**config.mk**
```make
export PLATFORM = ihp-sg13g2
export DESIGN_NAME = div_period_meter
export DESIGN_NICKNAME = d
export VERILOG_FILES = /design/src/rtl/div_period_meter.sv
export SDC_FILE = /design/constraint.sdc
export NUM_CORES = 1
export LEC_CHECK = 0
export BUFFER_PORTS_ARGS = -buffer_cell sg13g2_buf_2
export CAP_MARGIN = 20
export CELL_PAD_IN_SITES_DETAIL_PLACEMENT = 0
export CELL_PAD_IN_SITES_GLOBAL_PLACEMENT = 2
export CORE_MARGIN = 22
export CORE_UTILIZATION = 43
export CTS_CLUSTER_DIAMETER = 100
export DETAILED_ROUTE_END_ITERATION = 10
export GPL_TIMING_DRIVEN = 0
export PLACE_DENSITY = 0.85
export RECOVER_POWER = 25
export SYNTH_ARGS = -nofsm -noshare
export SYNTH_HDL_FRONTEND = slang
export SYNTH_SLANG_ARGS = --single-unit
export TNS_END_PERCENT = 30
```
**constraint.sdc**
```tcl
create_clock -name clk_in -period 3.7 [get_ports clk_in]
set_clock_uncertainty 0.1 [all_clocks]
set_input_delay 0 -clock clk_in [delete_from_list [all_inputs] [get_ports clk_in]]
set_output_delay 0 -clock clk_in [all_outputs]
set_load 0.005 [all_outputs]
```
**src/rtl/div_period_meter.sv**
```systemverilog
// Period meter for a divided clock: counts clk_in cycles between synchronized
// rising edges of sig_in, reports each period and tracks lock/overflow.
module div_period_meter #(
  parameter int W          = 16,
  parameter int LOCK_COUNT = 4,
  parameter int TOL        = 0
) (
  input  logic         clk_in,
  input  logic         rst,
  input  logic         en,
  input  logic         sig_in,
  output logic [W-1:0] period,
  output logic         period_valid,
  output logic         locked,
  output logic         overflow,
  output logic [7:0]   edge_cnt
);

  localparam int MCW = (LOCK_COUNT < 1) ? 1 : $clog2(LOCK_COUNT + 1);
  localparam logic [MCW-1:0] LOCK_V = MCW'(LOCK_COUNT);
  localparam logic [W:0]     TOL_V  = (W+1)'(TOL);

  typedef enum logic {
    IDLE,
    MEASURE
  } state_t;

  state_t         state, state_n;
  logic           s1, s2, s3;
  logic           rise;
  logic [W-1:0]   cnt, cnt_n;
  logic [W-1:0]   period_n;
  logic [MCW-1:0] match_cnt, match_cnt_n;
  logic           valid_n, locked_n, overflow_n;
  logic [7:0]     edge_cnt_n;
  logic [W:0]     diff;
  logic           match;

  always_ff @(posedge clk_in or posedge rst) begin
    if (rst) begin
      s1 <= 1'b0;
      s2 <= 1'b0;
      s3 <= 1'b0;
    end else begin
      s1 <= sig_in;
      s2 <= s1;
      s3 <= s2;
    end
  end

  assign rise = s2 & ~s3;

  // Magnitude difference kept one bit wider so it never wraps.
  always_comb begin
    if (cnt >= period) diff = {1'b0, cnt} - {1'b0, period};
    else               diff = {1'b0, period} - {1'b0, cnt};
    match = (diff <= TOL_V) && (period != '0);
  end

  always_comb begin
    state_n     = state;
    cnt_n       = cnt;
    period_n    = period;
    valid_n     = 1'b0;
    locked_n    = locked;
    overflow_n  = overflow;
    match_cnt_n = match_cnt;
    edge_cnt_n  = edge_cnt;
    if (!en) begin
      state_n     = IDLE;
      cnt_n       = '0;
      match_cnt_n = '0;
      locked_n    = 1'b0;
    end else begin
      if (rise) edge_cnt_n = edge_cnt + 8'd1;
      case (state)
        IDLE: begin
          cnt_n = '0;
          if (rise) begin
            cnt_n   = W'(1);
            state_n = MEASURE;
          end
        end
        MEASURE: begin
          // An edge arriving on the saturation cycle still counts as a period.
          if (rise) begin
            period_n   = cnt;
            valid_n    = 1'b1;
            cnt_n      = W'(1);
            overflow_n = 1'b0;
            if (match) begin
              match_cnt_n = (match_cnt == LOCK_V) ? LOCK_V : match_cnt + MCW'(1);
              locked_n    = (match_cnt_n == LOCK_V);
            end else begin
              match_cnt_n = MCW'(1);
              locked_n    = 1'b0;
            end
          end else if (cnt == '1) begin
            overflow_n  = 1'b1;
            locked_n    = 1'b0;
            match_cnt_n = '0;
            cnt_n       = '0;
            state_n     = IDLE;
          end else begin
            cnt_n = cnt + W'(1);
          end
        end
        default: state_n = IDLE;
      endcase
    end
  end

  always_ff @(posedge clk_in or posedge rst) begin
    if (rst) begin
      state        <= IDLE;
      cnt          <= '0;
      period       <= '0;
      period_valid <= 1'b0;
      locked       <= 1'b0;
      overflow     <= 1'b0;
      match_cnt    <= '0;
      edge_cnt     <= '0;
    end else begin
      state        <= state_n;
      cnt          <= cnt_n;
      period       <= period_n;
      period_valid <= valid_n;
      locked       <= locked_n;
      overflow     <= overflow_n;
      match_cnt    <= match_cnt_n;
      edge_cnt     <= edge_cnt_n;
    end
  end

endmodule

```
# Yosys cells after proc, flatten, opt, wreduce, memory -nomap -nowiden
# Cells that the tools add are included.
dict set report word_totals {
  elab_cells 59
  register_bits 50
  input_bits 4
  out_inout_bits 27
}
dict set report classes {
  magnitude_cmp 2
  n_mux 26
  reduce_logical 7
  eq_ne 5
  n_bitwise 3
  addsub 5
}
# cell n
set op_table {}
lappend op_table {{$mux W16} 3}
lappend op_table {{$sub A16 B16 Y17} 2}
lappend op_table {{$pmux W16 S2} 1}
lappend op_table {{$mux W3} 6}
lappend op_table {{$le A17 B1 Y1 const B} 1}
lappend op_table {{$mux W17} 1}
lappend op_table {{$add A16 B1 Y16 const B} 1}
lappend op_table {{$eq A16 B16 Y1 const B} 1}
lappend op_table {{$ge A16 B16 Y1} 1}
lappend op_table {{$reduce_bool A16 Y1} 1}
lappend op_table {{$mux W1} 14}
lappend op_table {{$add A8 B1 Y8 const B} 1}
lappend op_table {{$eq A3 B3 Y1 const B} 2}
lappend op_table {{$reduce_and A3 Y1} 2}
lappend op_table {{$reduce_and A2 Y1} 2}
lappend op_table {{$add A3 B1 Y3 const B} 1}
lappend op_table {{$ne A3 B1 Y1 const B} 1}
lappend op_table {{$ne A2 B1 Y1 const B} 1}
lappend op_table {{$not A1 Y1} 2}
lappend op_table {{$pmux W1 S2} 1}
lappend op_table {{$reduce_bool A2 Y1} 1}
lappend op_table {{$and A1 B1 Y1} 1}
lappend op_table {{$logic_and A1 B1 Y1} 1}

# Depth between registers and ports, before layout
# Gate-level depths: netlist of run 1.
dict set report depth {
  depth_word 8
  ltp_mapped 7
  depth_no_buf 5
}

# Worst setup path before layout of run 1
# No wires, ideal clock.
dict set report synth_timing {
  path_type {register to register}
  from {register cnt[1]}
  to {register cnt[15]}
  stages_incl_launch_ff 6
  setup_slack_ns 2.490
  n_path_buf 0
  required_ns 3.479
  setup_ns 0.121
  period_less_slack_ns 1.210
  t_arrival_ns 0.989
  path_cell_list {dfrbpq_1 -> nand4_1 -> or4_1 -> nor3_2 -> xnor2_1 -> nor2_1}
}
dict set report synth_via {
  elab_chain_len 5
  elab_cells_between_ends 6
  classes_between {add/sub: 1; eq/ne: 1; mux: 4}
}
# item line_no
set synth_rtl {}
lappend synth_rtl {{start, declared} 31} ;# logic [W-1:0] cnt, cnt_n;
lappend synth_rtl {{start signal, assigned} 125} ;# cnt <= cnt_n;
lappend synth_rtl {{$add A16 B1 Y16 or $eq A16 B16 Y1 (tied branches)} {105, 98}}
lappend synth_rtl {{$mux W16 *} 98} ;# end else if (cnt == '1) begin
lappend synth_rtl {{$mux W16 *} 86} ;# if (rise) begin
lappend synth_rtl {{$pmux W16 S2 *} 76} ;# case (state)
lappend synth_rtl {{$mux W16 *} 69} ;# if (!en) begin
lappend synth_rtl {{via cnt_n[15]} 31}
# Mark *: on every way through the listed nets, which the timed path passes. The rest lies on a longest branch.
# A chain may end at the register's enable or synchronous reset.

# Worst setup path after layout of run 1
dict set report layout_timing {
  from {input en}
  to {register period[7]}
}
dict set report layout_via {
  elab_chain_len 1
}
# item line_no
set layout_rtl {}
lappend layout_rtl {{start, declared} 10} ;# input logic en,
lappend layout_rtl {{$reduce_and A3 Y1 (no line)} --}
lappend layout_rtl {{end signal, assigned} 126} ;# period <= period_n;
lappend layout_rtl {{end, declared} 12} ;# output logic [W-1:0] period,
# Every way passes these cells.

==> qor.yml, run 1 <==
status: "finished, final reports clean"
grt_max_degree: 9
drc: 0
cp_num_buf_inv: 6
synth_top_area_cell: "dfrbpq_1"
rows: 25
clk_latency_ps: 230
dr_total_vias: 1607
place_inst: 251
maxCapViolations: 0
antenna_found_initial: 0
clockRootBuffer: "buf_4"
cp-start-kind: "input port"
syn_nets: 213
wl_metal2_mm: 4.10
timing.final.ws_setup_ps: 2120
ys_top_cells_by_count: "50 x dfrbpq_1, 31 x xnor2_1, 20 x nor2_1"
path_class: "in2reg"
grt_setup_unrepaired: "false"
endpoint: "period[7]"
clkTransAtPathRegs_ps: 50
tap_cells: 0
cp_data_arrival_time_ps: 1600
post-route-period-util_pct: 42.7
start_util_pct: 45.1
antenna_cells: 0
worstReg2RegEnd: "period[7]"
seq_area_frac_synth_pct: 58.4
nNetsFinal: 268
area_growth_syn_to_layout_pct: 13.2
cellLeakagePower_nw: 303
syn_area_um2: 4200
grt_first_pass_wirelength_mm: 11.5
hold_viol: 0
path_depth: 9
slew_viol_final: 0
grtUsageTotal_pct: 5.32
yosysTopAreaCellShare_pct: 58.4
worstMarginPinSlew_ps: 387
pin_count: 31
overflow: 0
ctsResizeCount: 0
final_util_pct: 51.1
fin_cells: 268
fin_crit_ps: 1580
numCtsBuffers: 9
first_global_vias: 1696
worstSetupEndpointType: "register"
synth_top_flop_cell: "dfrbpq_1"
crit_path_top_delay_cell: "dlygate4sd3_1"
critPathTopFamily: "buffers and inverters"
avgViaCountPerCell: 6.00
slew_headroom_pct: 84.6
synthCells: 209
r2r-start: "s2"
h-tree-depth: 3
dr.pass1.iters: 4
synth.distinct_cells: 28
die_w_um: 143
cts_tree: "done"
fp.coreArea_um2: 9300
ir_drop_uv: 2840
setup_viol: 0
crit_path_max_fanout: 8
gp_congestion: 0.458
hold_class: "in2async"
drv_fanout: 0
yosys_warnings: 1
regToRegSetupSlack_ps: 2160
path_cells: "dlygate4sd3_1 -> buf_2 -> buf_1 -> and2_1 -> nand2_1 -> inv_2 -> buf_2 -> buf_1 -> mux2_1"
antenna_left: 0
drive_gt1_share_pct: 16.4
r2r_cells: 6
pre_cts_ws_ps: 2160
hpwlAfterDp_mm: 5.54
drtIter0Drc: 75
avgSynthCellArea_um2: 20.1
io_buffers: 29
wl_metal4_um: 105
ys_seq_elements: 50
crit_path_start: "en"
power.density_nw_per_um2: 225
cts_max_path_buffers: 2
wl_metal3_mm: 3.10
dieArea_um2: 20400
p_total_mw: 1.07
crit_required_ps: 3720
synth_area_leaders: "dfrbpq_1 58%, xnor2_1 11%, mux2_1 4.8%"
die_h_um: 143
yosysMostFrequentCell: "dfrbpq_1"
setup_tns_ps: 0
wl_mm: 7.30
clock-sinks: 50
routedWlPerCell_um: 27.3
timing.fmax_mhz: 634
crit_path_max_incr_delay_ps: 350
==> sequential cells by signal, summed over array words and instances (netlist names), 3 cells and up <==
register,count
cnt,16
period,16
edge_cnt,8
match_cnt,3
==> placed cells by master, fill, tap and decap left out, types with 2 or more instances in the layout <==
cell type       n
dlygate4sd3_1   2
and2_1          2
xnor2_1        31
inv_1          12
nand4_1        13
o21ai_1         9
buf_1          15
nand2_1        17
mux2_1         11
buf_2          31
dfrbpq_1       50
a21oi_1         2
nor2_1         20
xor2_1          8
nor2b_1         3
nand3_1        13
nor4_1          6
buf_4           9
nor3_1          3
==> worst min-delay path, delay by kind of cell <==
family,cells,cell delay [ps]
buffers and inverters,3,260
==> layout make-up <==
class,instances,area [µm²]
clock buffers,9,131
flip-flops and latches,50,2450
fillers,535,4550
repair buffers,44,390
clock inverters,6,32.7
inverters,7,39.9
multi-input cells,148,1670
plain buffers,4,32.7
==> routing by layer <==
layer / vias up / GRT usage (%) / part of all wire, %
Metal3: 14 / 8.07 / 42
Metal1: 875 / - / -
Metal4: 0 / 0 / 1.4
Metal2: 718 / 14.0 / 56
Metal5: - / 0 / 0
==> per-stage QoR <==
step,area (µm²),hold slack (ps)
floorplan,4200,-67.8
global placement,4460,-8.09
detailed placement,4550,-7.48
CTS,4750,53.6
global route,4750,64.5
finish,4750,61.0
==> power breakdown <==
group,switching [mW],internal [mW],total [mW]
Sequential,0.0206,0.768,0.788
Combinational,0.0289,0.0335,0.0625
Clock,0.122,0.0946,0.217
==> worst min-delay path by stage <==
stage,from,endpoint,depth (start not counted)
2_1_floorplan,sig_in,s1,0
3_3_place_gp,sig_in,s1,1
3_5_place_dp,sig_in,s1,1
4_1_cts,rst,period[13],3
5_1_grt,rst,period[13],3
6_report,rst,period[13],3
==> repair_timing <==
item / in CTS / in global routing
hold buffers: 2 / 0
setup buffers: 0 / 0
hold endpoints to repair: 6 / 0
==> cells by family (layout without fill, tap and decap cells) <==
logic type	count (synthesis)	in the layout	share of synthesized area [%]
buffers and inverters	11	70	1.73
muxes	12	12	5.23
AOI/OAI and AO/OA	12	12	2.68
DFF	50	50	58.4
xor gates and xnor gates	39	39	13.5
and+or+nand+nor	85	85	18.5
No activity file was read; power rests on OpenSTA's default activity.
==> run 2: changes to the inputs <==
--- a/config.mk
+++ b/config.mk
@@ -10,11 +10,11 @@
 export CELL_PAD_IN_SITES_DETAIL_PLACEMENT = 0
 export CELL_PAD_IN_SITES_GLOBAL_PLACEMENT = 2
 export CORE_MARGIN = 22
-export CORE_UTILIZATION = 43
+export CORE_UTILIZATION = 40
 export CTS_CLUSTER_DIAMETER = 100
 export DETAILED_ROUTE_END_ITERATION = 10
 export GPL_TIMING_DRIVEN = 0
-export PLACE_DENSITY = 0.85
+export PLACE_DENSITY = 0.8
 export RECOVER_POWER = 25
 export SYNTH_ARGS = -nofsm -noshare
 export SYNTH_HDL_FRONTEND = slang
==> constraint.sdc (replaced) <==
create_clock -name clk_in -period 1.5 [get_ports clk_in]
set_clock_uncertainty 0.1 [all_clocks]
set_input_delay 0 -clock clk_in [delete_from_list [all_inputs] [get_ports clk_in]]
set_output_delay 0 -clock clk_in [all_outputs]
set_load 0.005 [all_outputs]
==> run 2 against run 1 <==
Effect of this change: routed wire length is 0.45% higher; global-route usage is 0.42 points lower; clock-buffer cell count unchanged; die area grew 5.2%; final area increased by 0.95%; via count unchanged; critical path depth decreased by 3; largest cell class unchanged; clock power rose by 150%; register-to-register slack worse by 2000 ps.
==> qor.yml, run 2 (synthesis results as in run 1) <==
dieArea_um2: 21400  # was 20400 µm²
switching_share_pct: 16.2  # was 16.1%
final_cell_mix: "50 x dfrbpq_1, 33 x buf_2, 31 x xnor2_1, 20 x nor2_1, 16 x nand2_1"  # was 50 x dfrbpq_1, 31 x buf_2, 31 x xnor2_1, 20 x nor2_1, 17 x nand2_1
hp-start: "s1"
grt_max_degree: 9  # unchanged
worstReg2RegEnd: "period[10]"  # was period[7]
nNetsFinal: 271  # was 268
routedWlPerCell_um: 27.1  # was 27.3 µm
cts_tree: "done"  # unchanged
dr.pass1.iters: 4  # unchanged
fillCellCount: 592  # was 535
wl_metal3_mm: 3.42  # was 3.10 mm
antenna_cells: 0  # unchanged
slew_headroom_pct: 85.4  # was 84.6%
wl_metal2_mm: 3.89  # was 4.10 mm
clock-sinks: 50  # unchanged
pin_count: 31  # unchanged
hpwlAfterDp_mm: 5.54  # about the same
antenna_found_initial: 0  # unchanged
maxCapViolations: 0  # unchanged
pwr-share-clk_pct: 20.5  # was 20.3%
finalInstanceArea_um2: 4800  # was 4750 µm²
switchingPower_mw: 0.429  # was 0.171 mW
io_buffers: 29  # unchanged
numCtsBuffers: 9  # unchanged
wl_mm: 7.34  # was 7.30 mm
fp.coreArea_um2: 10000  # was 9300 µm²
cellLeakagePower_nw: 349  # was 303 nW
crit_path_max_incr_delay_ps: 220  # was 350 ps
p_total_mw: 2.64  # was 1.07 mW
h-tree-depth: 3  # unchanged
hold_class: "reg2reg"  # was in2async
cp_common_cell: "buf_2"
power.density_nw_per_um2: 551  # was 225 nW/µm²
wl_metal4_um: 27  # was 105 µm
crit_required_ps: 1520  # was 3720 ps
gp_congestion: 0.498  # was 0.458
overflow: 0  # unchanged
fin_cells: 271  # was 268
start_util_pct: 41.8  # was 45.1%
drv_fanout: 0  # unchanged
tap_cells: 0  # unchanged
crit_path_top_delay_cell: "nor2b_1"  # was dlygate4sd3_1
drtIter0Drc: 66  # was 75
regToRegSetupSlack_ps: 140  # was 2160 ps
antenna_left: 0  # unchanged
r2r-start: "s2"  # unchanged
avgViaCountPerCell: 5.93  # was 6.00
regArea_um2: 2450  # unchanged
setup_viol: 0  # unchanged
ir_drop_uv: 5960  # was 2840 µV
first_global_vias: 1747  # was 1696
multi_input_area_um2: 1680  # was 1670 µm²
area_growth_syn_to_layout_pct: 14.3  # was 13.2%
place_area_um2: 4560  # was 4550 µm²
post-route-period-util_pct: 91.0
dr_total_vias: 1607  # unchanged
slew_viol_final: 0  # unchanged
hold_end: "s2"
hold_viol: 0  # unchanged
layout_commonest_cell: "dfrbpq_1"  # unchanged
clk_latency_ps: 240  # was 230 ps
crit_path_max_fanout: 8  # unchanged
status: "finished, final reports clean"  # unchanged
cp_data_arrival_time_ps: 1390  # was 1600 ps
die_h_um: 146  # was 143 µm
cp-start-kind: "register"  # was input port
power.share.combinational_pct: 5.9  # about the same
grt_setup_unrepaired: "false"  # unchanged
grt_first_pass_wirelength_mm: 11.6  # was 11.5 mm
place_inst: 252  # was 251
drc: 0  # unchanged
clockRootBuffer: "buf_4"  # unchanged
clkTransAtPathRegs_ps: 50  # about the same
largestRegisters: "cnt x16, period x16, edge_cnt x8"  # unchanged
fin_crit_ps: 1360
worstMarginPinSlew_ps: 367  # was 387 ps
die_w_um: 146  # was 143 µm
rows: 26  # was 25
path_class: "reg2reg"  # was in2reg
holdPathStages: 0
path_cells: "nor2b_1 -> nand2_2 -> inv_2 -> buf_2 -> buf_2 -> mux2_1"  # was dlygate4sd3_1 -> buf_2 -> buf_1 -> and2_1 -> nand2_1 -> inv_2 -> buf_2 -> buf_1 -> mux2_1
worstSetupEndpointType: "register"  # unchanged
seqPwrFrac_pct: 73.6  # was 73.8%
cts_max_path_buffers: 2  # unchanged
p_int_mw: 2.21  # was 0.896 mW
setup_tns_ps: 0  # unchanged
timing.fmax_mhz: 733
r2r_cells: 6  # unchanged
grtUsageTotal_pct: 4.90  # was 5.32%
drive_gt1_share_pct: 17.7  # was 16.4%
top_layer_used: "Metal4"  # unchanged
## run 2: worst max path at each step
stage | depth (start not counted) | startpoint | to
finish | 6 | s2 | period[10]
global route | 6 | s2 | period[13]
CTS | 5 | cnt[0] | match_cnt[1]
detailed placement | 6 | s2 | period[10]
global placement | 2 | rst | period[5]
floorplan | 5 | cnt[1] | cnt[15]
## run 2: per-stage QoR
stage                     worst slack (ps)  utilization (%)  hold slack, ps
after detailed placement             -31.6             45.4           -7.03
after CTS                             8.41             47.5             100
final                                  136             47.7            98.7
after global routing                  31.6             47.7             103
after floorplan                        290                -           -67.8
after global placement                -114             44.4           -8.16
## run 2: critical path: cells and delay by family, from the launching register on
kind                   cells  cell delay [ps]
multiplexers               1              190
buffers and inverters      3              410
AND/OR/NAND/NOR            2              360
flip-flops                 1              190
## run 2: routing by layer
layer,up-vias,global-route usage [%]
Metal3,4,8.04
Metal1,880,-
Metal2,723,12.0
Metal5,-,0
Metal4,0,0
## run 2: layout make-up
class	instances	area share, %
sequential	50	51.1
multi-input combinational	148	35.0
timing repair buffer	47	9.00
clock buffer	9	2.72
inverter	7	0.832
clock inverter	6	0.681
buffer	4	0.681
## run 2: repair_timing
action / 4_1_cts / 5_1_grt
resized for setup: 1 / 2
endpoints found under the setup margin: 6 / 14
pin swaps: 0 / 1
hold buffers: 3 / 0
setup buffers: 0 / 1
endpoints found under the hold margin: 3 / 0
cloned: 0 / 0
## run 2: power groups by stage
stage | combinational [mW] | clock [mW] | sequential (mW)
finish | 0.156 | 0.541 | 1.94
global route | 0.176 | 0.602 | 1.95
CTS | 0.163 | 0.554 | 1.94
detailed placement | 0.157 | 0 | 1.97
global placement | 0.148 | 0 | 1.97
floorplan | 0.0760 | 0 | 1.96
==> run 3: changes to the inputs <==
--- a/config.mk
+++ b/config.mk
@@ -13,7 +13,6 @@
 export CORE_UTILIZATION = 40
 export CTS_CLUSTER_DIAMETER = 100
 export DETAILED_ROUTE_END_ITERATION = 10
-export GPL_TIMING_DRIVEN = 0
 export PLACE_DENSITY = 0.8
 export RECOVER_POWER = 25
 export SYNTH_ARGS = -nofsm -noshare
==> constraint.sdc (replaced) <==
create_clock -name clk_in -period 1.5 [get_ports clk_in]
set_clock_uncertainty 0.1 [all_clocks]
set_input_delay 0 -clock clk_in [delete_from_list [all_inputs] [get_ports clk_in]]
set_output_delay 0 -clock clk_in [all_outputs]
set_load 0.02 [all_outputs]
==> run 3 against run 2 <==
Effect of this change: via count is 0.87% higher; register-to-register slack better by 40 ps; sequential power hardly changed; sequential share of layout area is 0.14 points higher; flip-flop and latch count stayed put; utilization is 0.13 points lower; final area is 0.26% lower; worst setup slack better by 45 ps; largest cell class unchanged; largest power group unchanged.
==> qor.yml, run 3 (synthesis results as in run 1) <==
fin_crit_ps: 1320  # was 1360 ps
gp_congestion: 0.502  # was 0.498
status: "finished, final reports clean"  # unchanged
wl_metal3_mm: 3.42  # about the same
numCtsBuffers: 9  # unchanged
dr_total_vias: 1621  # was 1607
worstSetupEndpointType: "register"  # unchanged
path_class: "reg2reg"  # unchanged
clkTransAtPathRegs_ps: 50  # about the same
io_buffers: 30  # was 29
routedWlPerCell_um: 26.8  # was 27.1 µm
nNetsFinal: 270  # was 271
hpwlAfterDp_mm: 5.56  # was 5.54 mm
die_h_um: 146  # unchanged
antenna_cells: 0  # unchanged
power.density_nw_per_um2: 557  # was 551 nW/µm²
drtIter0Drc: 39  # was 66
wl_metal2_mm: 3.75  # was 3.89 mm
timing.final.ws_setup_ps: 180  # was 136 ps
cts_max_path_buffers: 2  # unchanged
area_growth_syn_to_layout_pct: 14.0  # was 14.3%
cts_setup_buffers: 0  # unchanged
layout_commonest_cell: "dfrbpq_1"  # unchanged
cellLeakagePower_nw: 350  # was 349 nW
maxCapViolations: 0  # unchanged
drive_gt1_share_pct: 17.0  # was 17.7%
place_area_um2: 4590  # was 4560 µm²
first_global_vias: 1759  # was 1747
setup_tns_ps: 0  # unchanged
drv_fanout: 0  # unchanged
p_total_mw: 2.66  # was 2.64 mW
grtUsageTotal_pct: 4.82  # was 4.90%
dieArea_um2: 21400  # unchanged
overflow: 0  # unchanged
drc: 0  # unchanged
rows: 26  # unchanged
grt_first_pass_wirelength_mm: 11.4  # was 11.6 mm
timing.fmax_mhz: 758  # was 733 MHz
pre_cts_ws_ps: 173  # was -31.6 ps
clk_latency_ps: 230  # was 240 ps
final_cell_mix: "50 x dfrbpq_1, 32 x buf_2, 31 x xnor2_1, 20 x nor2_1, 17 x nand2_1"  # was 50 x dfrbpq_1, 33 x buf_2, 31 x xnor2_1, 20 x nor2_1, 16 x nand2_1
die_w_um: 146  # unchanged
fp.coreArea_um2: 10000  # unchanged
grt_setup_unrepaired: "false"  # unchanged
cts_tree: "done"  # unchanged
hold_viol: 0  # unchanged
start_util_pct: 41.8  # unchanged
hold_class: "in2async"  # was reg2reg
cp_data_arrival_time_ps: 1330  # was 1390 ps
antenna_left: 0  # unchanged
clock-sinks: 50  # unchanged
finalInstanceArea_um2: 4780  # was 4800 µm²
grt_max_degree: 9  # unchanged
dr.pass1.iters: 4  # unchanged
whs_ps: 2.50  # was 98.7 ps
largestRegisters: "cnt x16, period x16, edge_cnt x8"  # unchanged
wl_mm: 7.24  # was 7.34 mm
avgViaCountPerCell: 6.00  # was 5.93
wl_metal4_um: 64  # was 27 µm
slew_viol_final: 0  # unchanged
crit_path_max_fanout: 6  # was 8
ir_drop_uv: 2360  # was 5960 µV
antenna_found_initial: 0  # unchanged
slew_headroom_pct: 87.8  # was 85.4%
crit_required_ps: 1510  # was 1520 ps
worstMarginPinSlew_ps: 306  # was 367 ps
post-route-period-util_pct: 88.0  # was 91.0%
cp-start-kind: "register"  # unchanged
tap_cells: 0  # unchanged
h-tree-depth: 3  # unchanged
clockRootBuffer: "buf_4"  # unchanged
pin_count: 31  # unchanged
setup_viol: 0  # unchanged
run 3: changes by cell type in the layout (fill, tap and decap cells not counted):
cell,previous run,this run
buf_1,14,15
buf_2,33,32
buf_4,10,9
buf_8,0,1
dlygate4sd3_1,3,2
nand2_1,16,17
nand2_2,1,0
run 3: per-layer routing:
layer / track usage (%) / up-vias / part of all wire, %
Metal3: 7.89 / 18 / 47
Metal5: 0 / - / 0
Metal4: 0 / 0 / 0.88
Metal1: - / 876 / -
Metal2: 11.8 / 727 / 52
run 3: cell type report:
cell class / count / area, µm²
clock buffers: 9 / 131
repair buffers: 50 / 455
inverters: 7 / 39.9
flip-flops and latches: 50 / 2450
multi-input cells: 148 / 1670
fillers: 587 / 5270
clock inverters: 6 / 32.7
run 3: where the power goes:
part / switching [mW] / internal [mW] / total [mW]
sequential: 0.0511 / 1.89 / 1.94
combinational: 0.103 / 0.0855 / 0.189
clock: 0.295 / 0.233 / 0.529
total: 0.449 / 2.21 / 2.66
run 3: path summary, 6_finish.rpt:
path,from,to,slack (ps),cells after the start
worst max-delay path,cnt[1],match_cnt[1],180,6
worst min-delay path,rst,period[15],2,2
min in group clk_in,s1,s2,100,0
max in group asynchronous,rst,period[5],760,4
worst min register to register,s1,s2,100,0
worst max register to register,cnt[1],match_cnt[1],180,6
run 3: through the flow:
step,utilization [%],std cells
6_report,47.6,270
5_1_grt,47.6,270
4_1_cts,47.6,270
3_5_place_dp,45.7,253
3_3_place_gp,45.7,253
2_1_floorplan,-,209
run 3: worst max-delay path, cell delays in order (launching register included):
cell	delay, ps
dfrbpq_1	260
nand4_1	150
buf_1	160
nor4_2	230
o21ai_1	160
nand3_1	80
nand3_1	60
run 3: what timing repair did:
action / in CTS / in global routing
hold buffers: 2 / 0
endpoints found under the hold margin: 12 / 0
gates resized for setup: 0 / 0
